### config.mk
export PLATFORM = ihp-sg13g2
export DESIGN_NAME = multi_operand_add_seq
export DESIGN_NICKNAME = d
export VERILOG_FILES = /design/src/rtl/multi_operand_add_seq.sv
export SDC_FILE = /design/constraint.sdc
export NUM_CORES = 1
export LEC_CHECK = 0
export BUFFER_PORTS_ARGS = -buffer_cell sg13g2_buf_2
export CORE_ASPECT_RATIO = 1.1
export CORE_MARGIN = 20
export CORE_UTILIZATION = 57
export CTS_BUF_LIST = sg13g2_buf_8 sg13g2_buf_16
export DETAILED_ROUTE_END_ITERATION = 8
export PLACE_DENSITY = 0.78
export SKIP_LAST_GASP = 1
export SYNTH_ARGS = -nofsm -noshare
export SYNTH_HDL_FRONTEND = slang
export SYNTH_SLANG_ARGS = --single-unit
### constraint.sdc
create_clock -name clk -period 1.89 [get_ports clk]
set_input_delay 0.378 -clock clk [delete_from_list [all_inputs] [get_ports clk]]
set_output_delay 0.378 -clock clk [all_outputs]
set_load 0.01 [all_outputs]
### src/rtl/multi_operand_add_seq.sv
// Multi-operand add sequencer: folds a valid/ready operand stream into cin + sum,
// consuming operands in pairs through one 3-operand add (acc + a + b) per pair.
module multi_operand_add_seq #(
  parameter int WIDTH   = 4,
  parameter int MAX_OPS = 8,
  parameter int CNT_W   = 4,
  parameter int ACC_W   = WIDTH + 3
) (
  input  logic             clk,
  input  logic             rst_n,
  input  logic             start,
  input  logic [CNT_W-1:0] num_ops,
  input  logic             cin,
  input  logic             op_valid,
  input  logic [WIDTH-1:0] op_data,
  output logic             op_ready,
  output logic             res_valid,
  output logic [ACC_W-1:0] res_data,
  input  logic             res_ready,
  output logic             busy
);

  typedef enum logic [2:0] {IDLE, COLL_A, COLL_B, TAIL, DONE} state_t;

  state_t           state, state_nxt;
  logic [ACC_W-1:0] acc;
  logic [WIDTH-1:0] a_reg;
  logic [CNT_W-1:0] remaining;
  logic [CNT_W-1:0] n_sat;
  logic             op_fire;
  logic             res_fire;
  logic             last_op;

  assign n_sat    = (num_ops > CNT_W'(MAX_OPS)) ? CNT_W'(MAX_OPS) : num_ops;
  assign op_fire  = op_valid && op_ready;
  assign res_fire = res_valid && res_ready;
  assign last_op  = (remaining == CNT_W'(1));
  assign res_data = acc;

  always_ff @(posedge clk or negedge rst_n) begin
    if (!rst_n) state <= IDLE;
    else        state <= state_nxt;
  end

  always_comb begin
    state_nxt = state;
    case (state)
      IDLE:    if (start) state_nxt = (n_sat == '0) ? DONE : COLL_A;
      COLL_A:  if (op_fire) state_nxt = last_op ? TAIL : COLL_B;
      COLL_B:  if (op_fire) state_nxt = last_op ? DONE : COLL_A;
      TAIL:    state_nxt = DONE;
      DONE:    if (res_fire) state_nxt = IDLE;
      default: state_nxt = IDLE;
    endcase
  end

  always_comb begin
    op_ready  = (state == COLL_A) || (state == COLL_B);
    res_valid = (state == DONE);
    busy      = (state != IDLE);
  end

  // Odd counts park the last operand in a_reg; TAIL folds it in with a zero third term.
  always_ff @(posedge clk or negedge rst_n) begin
    if (!rst_n) begin
      acc       <= '0;
      a_reg     <= '0;
      remaining <= '0;
    end else begin
      case (state)
        IDLE: if (start) begin
          acc       <= ACC_W'(cin);
          remaining <= n_sat;
        end
        COLL_A: if (op_fire) begin
          a_reg     <= op_data;
          remaining <= remaining - CNT_W'(1);
        end
        COLL_B: if (op_fire) begin
          acc       <= acc + ACC_W'(a_reg) + ACC_W'(op_data);
          remaining <= remaining - CNT_W'(1);
        end
        TAIL:    acc <= acc + ACC_W'(a_reg);
        default: ;
      endcase
    end
  end

endmodule
Yosys cells after proc, flatten, opt, wreduce, memory -nomap -nowiden
Index checks and enable logic that the tools add are counted.
{"block": "word_totals", "ff_bits": 18, "in_bits": 14, "out_inout_bits": 10, "word_cells": 46}
{"block": "op_classes", "mux": 15, "n_addsub": 3, "order_cmp": 1, "n_eq_ne": 10, "n_reduce_logical": 13}
{"operator": "7-bit case mux with 3 select lines", "n": 1}
{"operator": "3-bit two-way mux", "n": 6}
{"operator": "3-bit case mux with 5 select lines", "n": 1}
{"operator": "7-bit by 4-bit adder with 7-bit output", "n": 2}
{"operator": "7-bit two-way mux", "n": 2}
{"operator": "4-bit two-way mux", "n": 3}
{"operator": "4-bit case mux with 2 select lines", "n": 1}
{"operator": "3-bit by 2-bit == test with 1-bit output (second input constant)", "n": 2}
{"operator": "2-bit != test (second input constant)", "n": 3}
{"operator": "3-bit AND reduction", "n": 2}
{"operator": "3-bit nonzero test", "n": 2}
{"operator": "4-bit by 1-bit == test with 1-bit output (second input constant)", "n": 1}
{"operator": "4-bit > comparator (second input constant)", "n": 1}
{"operator": "4-bit zero test", "n": 1}
{"operator": "2-bit by 1-bit != test with 1-bit output (second input constant)", "n": 2}
{"operator": "4-bit AND reduction", "n": 1}
{"operator": "4-bit by 1-bit subtractor with 4-bit output (second input constant)", "n": 1}
{"operator": "3-bit by 1-bit == test with 1-bit output (second input constant)", "n": 1}
{"operator": "3-bit == test (second input constant)", "n": 1}
{"operator": "3-bit zero test", "n": 1}
{"operator": "1-bit logical AND", "n": 2}
{"operator": "2-bit AND reduction", "n": 1}
{"operator": "2-bit nonzero test", "n": 1}
{"operator": "2-bit OR reduction", "n": 1}
{"operator": "other kinds (2)", "n": 2}

Logic depth before layout (Yosys ltp)
Gate-level depths: netlist of run 1.
{"block": "depth", "depth_word": 6, "mapped_depth": 9, "mapped_depth_nobuf": 8}

Least setup slack after synthesis of run 1
Ideal clock, no wire load.
{"block": "synth_timing", "path_kind": "in2reg", "from": "input op_data[0]", "to": "register acc[5], in the netlist res_data[5]", "required_ns": 1.771, "setup_slack_ns": 0.537, "cell_stages": 8, "arrival_time_ns": 1.234, "setup_ns": 0.119, "path_buffers": 0, "path_cell_list": "a21oi_1 > nor3_1 > o21ai_1 > o21ai_1 > a21o_2 > a21oi_1 > mux2_1 > a21o_1"}
{"block": "synth_via", "elab_chain_cells": 3}
{"element": "from (decl)", "line": "15", "text": "input logic [WIDTH-1:0] op_data,"}
{"element": "7-bit by 4-bit adder with 7-bit output", "line": "80", "text": "acc <= acc + ACC_W'(a_reg) + ACC_W'(op_data);"}
{"element": "7-bit two-way mux", "line": "79", "text": "COLL_B: if (op_fire) begin"}
{"element": "7-bit case mux with 3 select lines", "line": "70", "text": "case (state)"}
{"element": "to (signal assigned)", "line": "72", "text": "acc <= ACC_W'(cin);"}
{"element": "to (signal assigned)", "line": "80"}
{"element": "to (signal assigned)", "line": "83", "text": "TAIL: acc <= acc + ACC_W'(a_reg);"}
{"element": "to (decl)", "line": "26", "text": "logic [ACC_W-1:0] acc;"}
No other way between the ends. The select of a mux whose other input is x is not followed.
A chain may end at the register's enable or synchronous reset.

Worst setup path in the final report of run 1
{"block": "layout_timing", "from": "register acc[0], in the netlist res_data[0]", "to": "register acc[5], in the netlist res_data[5]"}
{"block": "layout_via", "elab_chain_cells": 4}
{"element": "7-bit by 4-bit adder with 7-bit output (*)", "line": "80, 83"}
{"element": "7-bit by 4-bit adder with 7-bit output", "line": "80"}
{"element": "7-bit two-way mux", "line": "79"}
{"element": "7-bit case mux with 3 select lines (*)", "line": "70"}
Every way passes the cells marked *; elsewhere a longest branch is shown, timed or not. The select of a mux whose other input is x is not followed.

==> impl_metrics.py, run 1 <==
metrics = {
    "run_status": {
        "status": "finished clean",
    },
    "final_layout": {
        "drive_gt1_frac": 0.171,
        "largest_register_ffs": 7,
        "final_net_count": 219,
        "register_area_sq_um": 882,
        "area_delta_synth_final_pct": 12.8,
        "multi_input_area_sq_um": 1460,
        "fillers": 190,
        "diodes": 0,
    },
    "clock_network": {
        "ctsHoldBuffers": 0,
        "insertion_delay_ns": 0.14,
        "htreeDepth": 2,
        "clk_pin_slew_ns": 0.03,
        "postCtsSetupRepairBufs": 0,
        "cts_buffer_depth": 2,
        "cts-root-buf": "buf_8",
        "cts_buffers": 5,
        "cts-resized-gates": 0,
        "numClockSinks": 18,
        "cts_tree": "done",
    },
    "critical_path": {
        "path_class": "flip-flop to flip-flop",
        "slowest_stage": "dfrbpq_1",
        "worstPathRequired_ns": 1.91,
        "cp_data_arrival_time_ns": 1.55,
        "cpLargestDelayFamily": "compound AO/OA/AOI/OAI gates",
        "worstPathCellList": "buf_1, buf_1, nor2_1, nor3_1, o21ai_1, o21ai_1, a21o_2, a21oi_1, mux2_1, a21o_1",
        "cp-end-kind": "flip-flop",
        "cp-start-kind": "flip-flop",
        "cp_num_buf_inv": 2,
        "critPathMaxStageDelay_ns": 0.19,
        "cp_max_fo": 6,
    },
    "synth": {
        "synth.distinct_cells": 34,
        "synthFlopType": "dfrbpq_1",
        "yosys_warnings": 1,
        "yosysTopAreaCell": "dfrbpq_1",
        "synth.cell_area_sq_um": 2490,
        "synth_top_cell_area_share": 0.355,
        "synth_nets": 185,
        "synth_commonest_cells": "dfrbpq_1, nor2_1, o21ai_1, a21oi_1",
        "ys_ff_latch": 18,
        "avgSynthCellArea_sq_um": 14.5,
        "syn_inst": 171,
        "synthTopCellsByArea": "dfrbpq_1, mux2_1, o21ai_1",
        "ys_seq_area_frac": 0.355,
    },
    "global_route": {
        "antenna_found_initial": 0,
        "grt_use_total": 0.0604,
        "grt_pass1_wl_microns": 7540,
        "grt_pass1_vias": 1235,
        "grt_overflow": 0,
        "grt_max_degree": 9,
    },
    "detailed_routing": {
        "drc": 0,
        "via_count": 1364,
        "vias_per_cell": 6.65,
        "first_pass_iters": 4,
        "wl_microns": 4790,
        "ant_nets": 0,
        "drt_iter0_drc": 103,
        "wl_per_cell_microns": 23.3,
    },
    "power": {
        "p_switching_mw": 0.842,
        "intPower_mw": 1.45,
        "leakagePower_nw": 91.7,
        "swShare": 0.367,
        "clock_power_share": 0.133,
        "pwr-share-seq": 0.382,
        "powerDensity_nw_per_um2": 818,
        "irDropWorstVdd_v": 0.00348,
        "combinationalPowerShare": 0.485,
        "fin_total_pwr_mw": 2.29,
    },
    "floorplan": {
        "die_h_microns": 109,
        "taps": 0,
        "rows": 17,
        "start_util": 0.620,
        "core-area_sq_um": 4010,
        "dieArea_sq_um": 11300,
        "ioPinCount": 24,
        "die_w_microns": 103,
    },
    "worst_hold_path": {
        "hp-class": "flip-flop to flip-flop",
    },
    "timing": {
        "max-slew-margin-rel": 0.887,
        "fanout_violations": 0,
        "setup_viol": 0,
        "finClkSkew_ns": 0.00170,
        "finalCriticalPeriod_ns": 1.52,
        "worst_pin_slew_ns": 0.283,
        "hold_viol_final": 0,
        "tns_ns": 0,
        "fin_crit_sh": 0.806,
        "drv_slew": 0,
        "max_freq_mhz": 656,
        "rsz0062_at_grt": "no",
        "hold_slack_ns": 0.292,
    },
    "run": {
        "drv_cap": 0,
    },
    "place": {
        "globalplace.congestion": 0.527,
        "hpwl_microns": 3780,
        "io_buffers": 23,
    },
}
-- cell usage in the layout, fill, tap and decap left out, types with 3 or more instances in the layout --
cell type  count
a21o_1         6
a21oi_1       13
a22oi_1        6
and2_1         5
buf_1         10
buf_2         24
buf_8          5
dfrbpq_1      18
inv_1         11
mux2_1         9
nand2_1        8
nand2b_1       9
nor2_1        18
nor3_1         7
nor4_1         5
o21ai_1       18
or2_1          4
or3_1          3
xnor2_1        5
xor2_1         4
-- per-stage QoR --
step           std cells   util  worst slack (ns)  instance area, sq um
4_1_cts              205  0.700             0.381                  2810
5_1_grt              205  0.700             0.226                  2810
3_3_place_gp         198  0.667             0.386                  2680
3_5_place_dp         198  0.667             0.352                  2680
6_report             205  0.700             0.367                  2810
2_1_floorplan        171      -             0.537                  2490
-- final cells by class --
cell class | instances | share of cell area
multi-input cells | 137 | 0.519
clock inverters | 2 | 0.00388
repair buffers | 34 | 0.103
flip-flops and latches | 18 | 0.314
clock buffers | 5 | 0.0420
inverters | 9 | 0.0175
-- cells by family (layout without fill, tap and decap cells) --
| kind of cell | after synthesis | after routing | share of synthesized area |
|---|---|---|---|
| DFF | 18 | 18 | 0.355 |
| buffers and inverters | 16 | 50 | 0.0599 |
| muxes | 9 | 9 | 0.0657 |
| AOI/OAI and AO/OA | 47 | 47 | 0.193 |
| and+or+nand+nor | 72 | 72 | 0.274 |
| xor gates and xnor gates | 9 | 9 | 0.0526 |
-- worst paths after layout --
check / slack, ns / endpoint / from / cells after the start
min in group asynchronous: 0.43 / remaining[0]$_DFFE_PN0P_ / rst_n / 1
max reg2reg: 0.37 / res_data[5]$_DFFE_PN0P_ / res_data[0]$_DFFE_PN0P_ / 10
min reg2reg: 0.29 / res_data[6]$_DFFE_PN0P_ / res_data[6]$_DFFE_PN0P_ / 1
min: 0.29 / res_data[6]$_DFFE_PN0P_ / res_data[6]$_DFFE_PN0P_ / 1
max in group asynchronous: 1.15 / res_data[5]$_DFFE_PN0P_ / rst_n / 2
max: 0.37 / res_data[5]$_DFFE_PN0P_ / res_data[0]$_DFFE_PN0P_ / 10
-- metal layers --
metal / GRT usage / wire length, microns
Metal5: 0 / 0
Metal4: 0 / 313
Metal2: 0.172 / 2550
Metal3: 0.0812 / 1930
-- power groups by stage --
stage	sequential, mW	combinational [mW]	clock [mW]
2_1_floorplan	0.840	0.906	0
3_3_place_gp	0.872	1.05	0
3_5_place_dp	0.881	1.10	0
4_1_cts	0.877	1.10	0.309
5_1_grt	0.894	1.22	0.327
6_report	0.877	1.11	0.305
(Power assumes the default switching activity.)
==> run 2, diff against run 1 <==
--- a/config.mk
+++ b/config.mk
@@ -8,10 +8,10 @@
 export BUFFER_PORTS_ARGS = -buffer_cell sg13g2_buf_2
 export CORE_ASPECT_RATIO = 1.1
 export CORE_MARGIN = 20
-export CORE_UTILIZATION = 57
+export CORE_UTILIZATION = 52
 export CTS_BUF_LIST = sg13g2_buf_8 sg13g2_buf_16
 export DETAILED_ROUTE_END_ITERATION = 8
-export PLACE_DENSITY = 0.78
+export PLACE_DENSITY = 0.75
 export SKIP_LAST_GASP = 1
 export SYNTH_ARGS = -nofsm -noshare
 export SYNTH_HDL_FRONTEND = slang
==> constraint.sdc (replaced) <==
create_clock -name clk -period 1.4 [get_ports clk]
set_input_delay 0.28 -clock clk [delete_from_list [all_inputs] [get_ports clk]]
set_output_delay 0.28 -clock clk [all_outputs]
set_load 0.01 [all_outputs]
==> run 2 against run 1 <==
Effect of this change: hold slack gained 0.0077 ns; first-iteration DRC count grew 7.8%; highest routed layer unchanged; sequential power grew 35%; largest power group unchanged.
==> impl_metrics.py, run 2 (synthesis results as in run 1) <==
metrics = {
    "timing": {
        "fanout_violations": 0,
        "tns_ns": 0,
        "drv_slew": 0,
        "setup_slack_ns": 0.00932,
        "hold_viol_final": 0,
        "finClkSkew_ns": 0.00106,
        "fin_crit_sh": 0.993,
        "rsz0062_at_grt": "yes",
        "worst_pin_slew_ns": 0.235,
        "max_freq_mhz": 719,
        "setup_viol": 0,
        "finalCriticalPeriod_ns": 1.39,
        "max-slew-margin-rel": 0.906,
        "hold_slack_ns": 0.300,
    },
    "critical_path": {
        "cp_data_arrival_time_ns": 1.42,
        "r2r_start": "res_data[0]$_DFFE_PN0P_",
        "cp-end-kind": "flip-flop",
        "rrSetupSlack_ns": 0.009,
        "reg2reg_to": "res_data[5]$_DFFE_PN0P_",
        "cp-start-kind": "flip-flop",
        "path_class": "flip-flop to flip-flop",
        "cp_max_fo": 5,
        "worstPathRequired_ns": 1.42,
        "rr_worst_depth": 8,
    },
    "power": {
        "pwr-share-seq": 0.366,
        "clock_power_share": 0.126,
        "powerDensity_nw_per_um2": 1100,
        "intPower_mw": 2.04,
        "p_switching_mw": 1.18,
        "combinationalPowerShare": 0.508,
        "leakagePower_nw": 114,
        "irDropWorstVdd_v": 0.00642,
        "fin_total_pwr_mw": 3.23,
        "swShare": 0.367,
    },
    "final_layout": {
        "diodes": 0,
        "fillers": 225,
        "fin_cells": 217,
        "area_delta_synth_final_pct": 18.0,
        "final_area_sq_um": 2930,
        "multi_input_area_sq_um": 1480,
        "final_net_count": 231,
        "layout_common_cells": "buf_2, buf_1, o21ai_1",
        "largest_register_ffs": 7,
        "final_common_cell": "buf_2",
        "register_area_sq_um": 889,
        "final_core_util": 0.656,
        "drive_gt1_frac": 0.212,
    },
    "global_route": {
        "grt_max_degree": 9,
        "grt_use_total": 0.0609,
        "grt_overflow": 0,
        "grt_pass1_wl_microns": 7830,
        "antenna_found_initial": 0,
        "grt_pass1_vias": 1315,
    },
    "run": {
        "drv_cap": 0,
    },
    "place": {
        "hpwl_microns": 3950,
        "dp_cells": 206,
        "io_buffers": 23,
        "place_area_sq_um": 2730,
        "globalplace.congestion": 0.500,
        "dp_slack_ns": -0.0106,
    },
    "floorplan": {
        "core-area_sq_um": 4470,
        "dieArea_sq_um": 11900,
        "rows": 18,
        "die_w_microns": 106,
        "die_h_microns": 113,
        "start_util": 0.556,
        "taps": 0,
        "ioPinCount": 24,
    },
    "clock_network": {
        "numClockSinks": 18,
        "ctsHoldBuffers": 0,
        "cts_buffer_depth": 2,
        "htreeDepth": 2,
        "cts_buffers": 5,
        "cts_tree": "done",
        "insertion_delay_ns": 0.14,
        "cts-root-buf": "buf_8",
        "clk_pin_slew_ns": 0.03,
    },
    "detailed_routing": {
        "drc": 0,
        "wl_metal4_microns": 288,
        "wl_per_cell_microns": 22.9,
        "metal3_wirelength_microns": 1960,
        "via_count": 1387,
        "maxUsedRoutingLayer": "Metal4",
        "ant_nets": 0,
        "wl_microns": 4970,
        "drt_iter0_drc": 111,
        "first_pass_iters": 4,
        "vias_per_cell": 6.39,
        "wl_metal2_microns": 2720,
    },
    "worst_hold_path": {
        "hp-class": "flip-flop to flip-flop",
        "holdPathStages": 1,
        "hold_path_end": "res_data[6]$_DFFE_PN0P_",
        "worstHoldStart": "res_data[6]$_DFFE_PN0P_",
    },
    "run_status": {
        "status": "finished clean",
    },
}
run 2: repair_timing:
item,4_1_cts,5_1_grt
setup endpoints to repair,3,5
setup buffers,0,4
gates resized for setup,0,12
pin swaps,1,15
run 2: worst max-delay path by stage:
stage / slack [ns] / cells after the start / start / to
2_1_floorplan: 0.05 / 9 / res_data[0]$_DFFE_PN0P_ / res_data[5]$_DFFE_PN0P_
3_3_place_gp: 0.03 / 9 / op_data[0] / res_data[5]$_DFFE_PN0P_
3_5_place_dp: -0.01 / 9 / op_data[0] / res_data[5]$_DFFE_PN0P_
4_1_cts: -0.008 / 9 / res_data[0]$_DFFE_PN0P_ / res_data[5]$_DFFE_PN0P_
5_1_grt: -0.08 / 8 / res_data[0]$_DFFE_PN0P_ / res_data[5]$_DFFE_PN0P_
6_report: 0.009 / 8 / res_data[0]$_DFFE_PN0P_ / res_data[5]$_DFFE_PN0P_
run 2: layer usage:
layer | vias to the layer above | global-route usage
Metal4 | 0 | 0.00124
Metal3 | 64 | 0.0846
Metal2 | 611 | 0.169
Metal5 | - | 0
Metal1 | 712 | -
run 2: cell type report:
cell class / instances / share of cell area
flip-flops and latches: 18 / 0.303
repair buffers: 46 / 0.132
inverters: 9 / 0.0167
clock buffers: 5 / 0.0402
clock inverters: 2 / 0.00371
multi-input cells: 137 / 0.505
run 2: critical path, stage by stage, from the launching register on:
cell,delay (ns)
dfrbpq_2,0.19
a21o_1,0.12
a221oi_1,0.21
o21ai_1,0.13
and2_1,0.11
a21o_2,0.16
a21oi_2,0.08
mux2_1,0.17
a21o_1,0.10
run 2: power by group through the flow:
| stage | registers [mW] | clock network (mW) | logic [mW] |
|---|---|---|---|
| 2_1_floorplan | 1.13 | 0 | 1.22 |
| 3_3_place_gp | 1.17 | 0 | 1.48 |
| 3_5_place_dp | 1.18 | 0 | 1.54 |
| 4_1_cts | 1.18 | 0.417 | 1.55 |
| 5_1_grt | 1.21 | 0.437 | 1.80 |
| 6_report | 1.18 | 0.407 | 1.64 |
==> run 3, diff against run 2 <==
--- a/config.mk
+++ b/config.mk
@@ -6,12 +6,11 @@
 export NUM_CORES = 1
 export LEC_CHECK = 0
 export BUFFER_PORTS_ARGS = -buffer_cell sg13g2_buf_2
-export CORE_ASPECT_RATIO = 1.1
 export CORE_MARGIN = 20
-export CORE_UTILIZATION = 52
-export CTS_BUF_LIST = sg13g2_buf_8 sg13g2_buf_16
+export CORE_UTILIZATION = 60
+export CTS_BUF_LIST = sg13g2_buf_4
 export DETAILED_ROUTE_END_ITERATION = 8
-export PLACE_DENSITY = 0.75
+export PLACE_DENSITY = 0.81
 export SKIP_LAST_GASP = 1
 export SYNTH_ARGS = -nofsm -noshare
 export SYNTH_HDL_FRONTEND = slang
==> constraint.sdc (replaced) <==
create_clock -name clk -period 1.73 [get_ports clk]
set_input_delay 0.346 -clock clk [delete_from_list [all_inputs] [get_ports clk]]
set_output_delay 0.346 -clock clk [all_outputs]
set_load 0.01 [all_outputs]
==> run 3 against run 2 <==
Effect of this change: die area is 8.6% lower; sequential share of layout area is 1.7 points higher; clock power is 50% lower; final cell count is 6.0% lower; register-to-register slack better by 0.21 ns; setup slack better by 0.21 ns; via count is 4.6% lower; hold slack worse by 0.0018 ns; critical path depth is 1 higher; sequential power is 19% lower; non-clock buffer count is 13 lower; flip-flop and latch count stayed put; critical path type unchanged; critical endpoint unchanged; largest cell class unchanged; highest routed layer unchanged.
==> impl_metrics.py, run 3 (synthesis results as in run 1) <==
metrics = {
    "place": {
        "globalplace.congestion": 0.531,
        "io_buffers": 23,
        "dp_slack_ns": 0.216,
        "place_area_sq_um": 2670,
        "hpwl_microns": 3650,
    },
    "detailed_routing": {
        "vias_per_cell": 6.49,
        "first_pass_iters": 4,
        "drc": 0,
        "wl_per_cell_microns": 22.7,
        "via_count": 1323,
        "ant_nets": 0,
        "drt_iter0_drc": 172,
        "wl_microns": 4630,
    },
    "floorplan": {
        "core-area_sq_um": 3860,
        "dieArea_sq_um": 10900,
        "rows": 16,
        "die_h_microns": 104,
        "taps": 0,
        "ioPinCount": 24,
        "die_w_microns": 104,
        "start_util": 0.644,
    },
    "critical_path": {
        "cp_data_arrival_time_ns": 1.58,
        "critPathLaunch": "res_data[0]$_DFFE_PN0P_",
        "rrSetupSlack_ns": 0.22,
        "r2r_start": "res_data[0]$_DFFE_PN0P_",
        "worstPathCellList": "buf_1, a21oi_1, nor3_1, o21ai_1, o21ai_1, a21o_2, a21oi_1, mux2_1, a21o_1",
        "cp-start-kind": "flip-flop",
        "critPathMaxStageDelay_ns": 0.24,
        "cpLargestDelayFamily": "compound AO/OA/AOI/OAI gates",
        "slowest_stage": "dfrbpq_1",
        "cp-end-kind": "flip-flop",
        "cp_num_buf_inv": 1,
        "cp_max_fo": 8,
        "path_class": "flip-flop to flip-flop",
        "worstPathRequired_ns": 1.80,
    },
    "timing": {
        "max_freq_mhz": 663,
        "tns_ns": 0,
        "hold_viol_final": 0,
        "finClkSkew_ns": 0.00410,
        "rsz0062_at_grt": "no",
        "drv_slew": 0,
        "fanout_violations": 0,
        "max-slew-margin-rel": 0.822,
        "worst_pin_slew_ns": 0.447,
        "setup_slack_ns": 0.221,
        "finalCriticalPeriod_ns": 1.51,
        "setup_viol": 0,
        "fin_crit_sh": 0.872,
    },
    "clock_network": {
        "ctsHoldBuffers": 0,
        "clk_pin_slew_ns": 0.04,
        "numClockSinks": 18,
        "cts-root-buf": "buf_4",
        "postCtsSetupRepairBufs": 0,
        "cts-resized-gates": 0,
        "htreeDepth": 2,
        "cts_tree": "done",
        "cts_buffers": 5,
        "insertion_delay_ns": 0.19,
        "cts_buffer_depth": 2,
    },
    "power": {
        "powerDensity_nw_per_um2": 860,
        "pwr-share-seq": 0.403,
        "swShare": 0.376,
        "intPower_mw": 1.48,
        "fin_total_pwr_mw": 2.37,
        "irDropWorstVdd_v": 0.00901,
        "combinationalPowerShare": 0.510,
        "p_switching_mw": 0.889,
        "clock_power_share": 0.086,
        "leakagePower_nw": 82.3,
    },
    "final_layout": {
        "drive_gt1_frac": 0.172,
        "layout_common_cells": "buf_2, nor2_1, o21ai_1, dfrbpq_1, a21oi_1",
        "diodes": 0,
        "final_common_cell": "buf_2",
        "area_delta_synth_final_pct": 10.7,
        "final_area_sq_um": 2750,
        "largest_register_ffs": 7,
        "final_net_count": 218,
        "final_core_util": 0.713,
    },
    "global_route": {
        "grt_pass1_vias": 1289,
        "grt_pass1_wl_microns": 7500,
        "antenna_found_initial": 0,
        "grt_use_total": 0.0632,
        "grt_overflow": 0,
        "grt_max_degree": 9,
    },
    "worst_hold_path": {
        "worstHoldStart": "res_data[6]$_DFFE_PN0P_",
        "hp-class": "flip-flop to flip-flop",
    },
    "run": {
        "drv_cap": 0,
    },
    "run_status": {
        "status": "finished clean",
    },
}
run 3: changes by cell type in the layout (fill, tap and decap cells not counted):
cell,previous run,this run
a21oi_1,11,13
a21oi_2,3,1
buf_1,20,9
buf_2,25,24
buf_4,1,5
buf_8,5,0
dfrbpq_1,14,18
dfrbpq_2,4,0
nor2_1,16,18
nor2_2,2,0
nor3_1,6,7
nor3_2,2,1
run 3: area by class of cell:
type	instances	area (sq um)
sequential	18	882
clock inverter	2	10.9
timing repair buffer	33	283
fill	195	1110
multi-input combinational	137	1460
clock buffer	5	72.6
inverter	9	49.0
run 3: worst register-to-register path, stage delays in order, from the launching register on:
cell and delay, ns:
dfrbpq_1 0.24, buf_1 0.19, a21oi_1 0.13, nor3_1 0.13
o21ai_1 0.11, o21ai_1 0.16, a21o_2 0.13, a21oi_1 0.07
mux2_1 0.14, a21o_1 0.10
run 3: final timing paths:
| path | endpoint | depth (start not counted) |
|---|---|---|
| max | res_data[5]$_DFFE_PN0P_ | 9 |
| min | res_data[6]$_DFFE_PN0P_ | 1 |
| max reg2reg | res_data[5]$_DFFE_PN0P_ | 9 |
| min reg2reg | res_data[6]$_DFFE_PN0P_ | 1 |
| max in group asynchronous | state[0]$_DFFE_PN0P_ | 2 |
| min in group asynchronous | res_data[5]$_DFFE_PN0P_ | 1 |
run 3: metrics by stage:
step           hold WS (ns)  instances
2_1_floorplan         0.281        171
3_3_place_gp          0.276        197
3_5_place_dp          0.287        197
4_1_cts               0.298        204
5_1_grt               0.316        204
6_report              0.298        204
run 3: power by group through the flow:
stage	logic, mW	clock network (mW)	registers (mW)
floorplan	0.990	0	0.918
CTS	1.20	0.209	0.953
finish	1.21	0.204	0.955
global route	1.34	0.227	0.973
global placement	1.15	0	0.948
detailed placement	1.19	0	0.959
run 3: per-layer routing:
metal | vias up | routed length (microns) | track usage
Metal1 | 686 | - | -
Metal2 | 589 | 2480 | 0.173
Metal3 | 48 | 1920 | 0.0891
Metal4 | 0 | 228 | 0.00272
Metal5 | - | 0 | 0
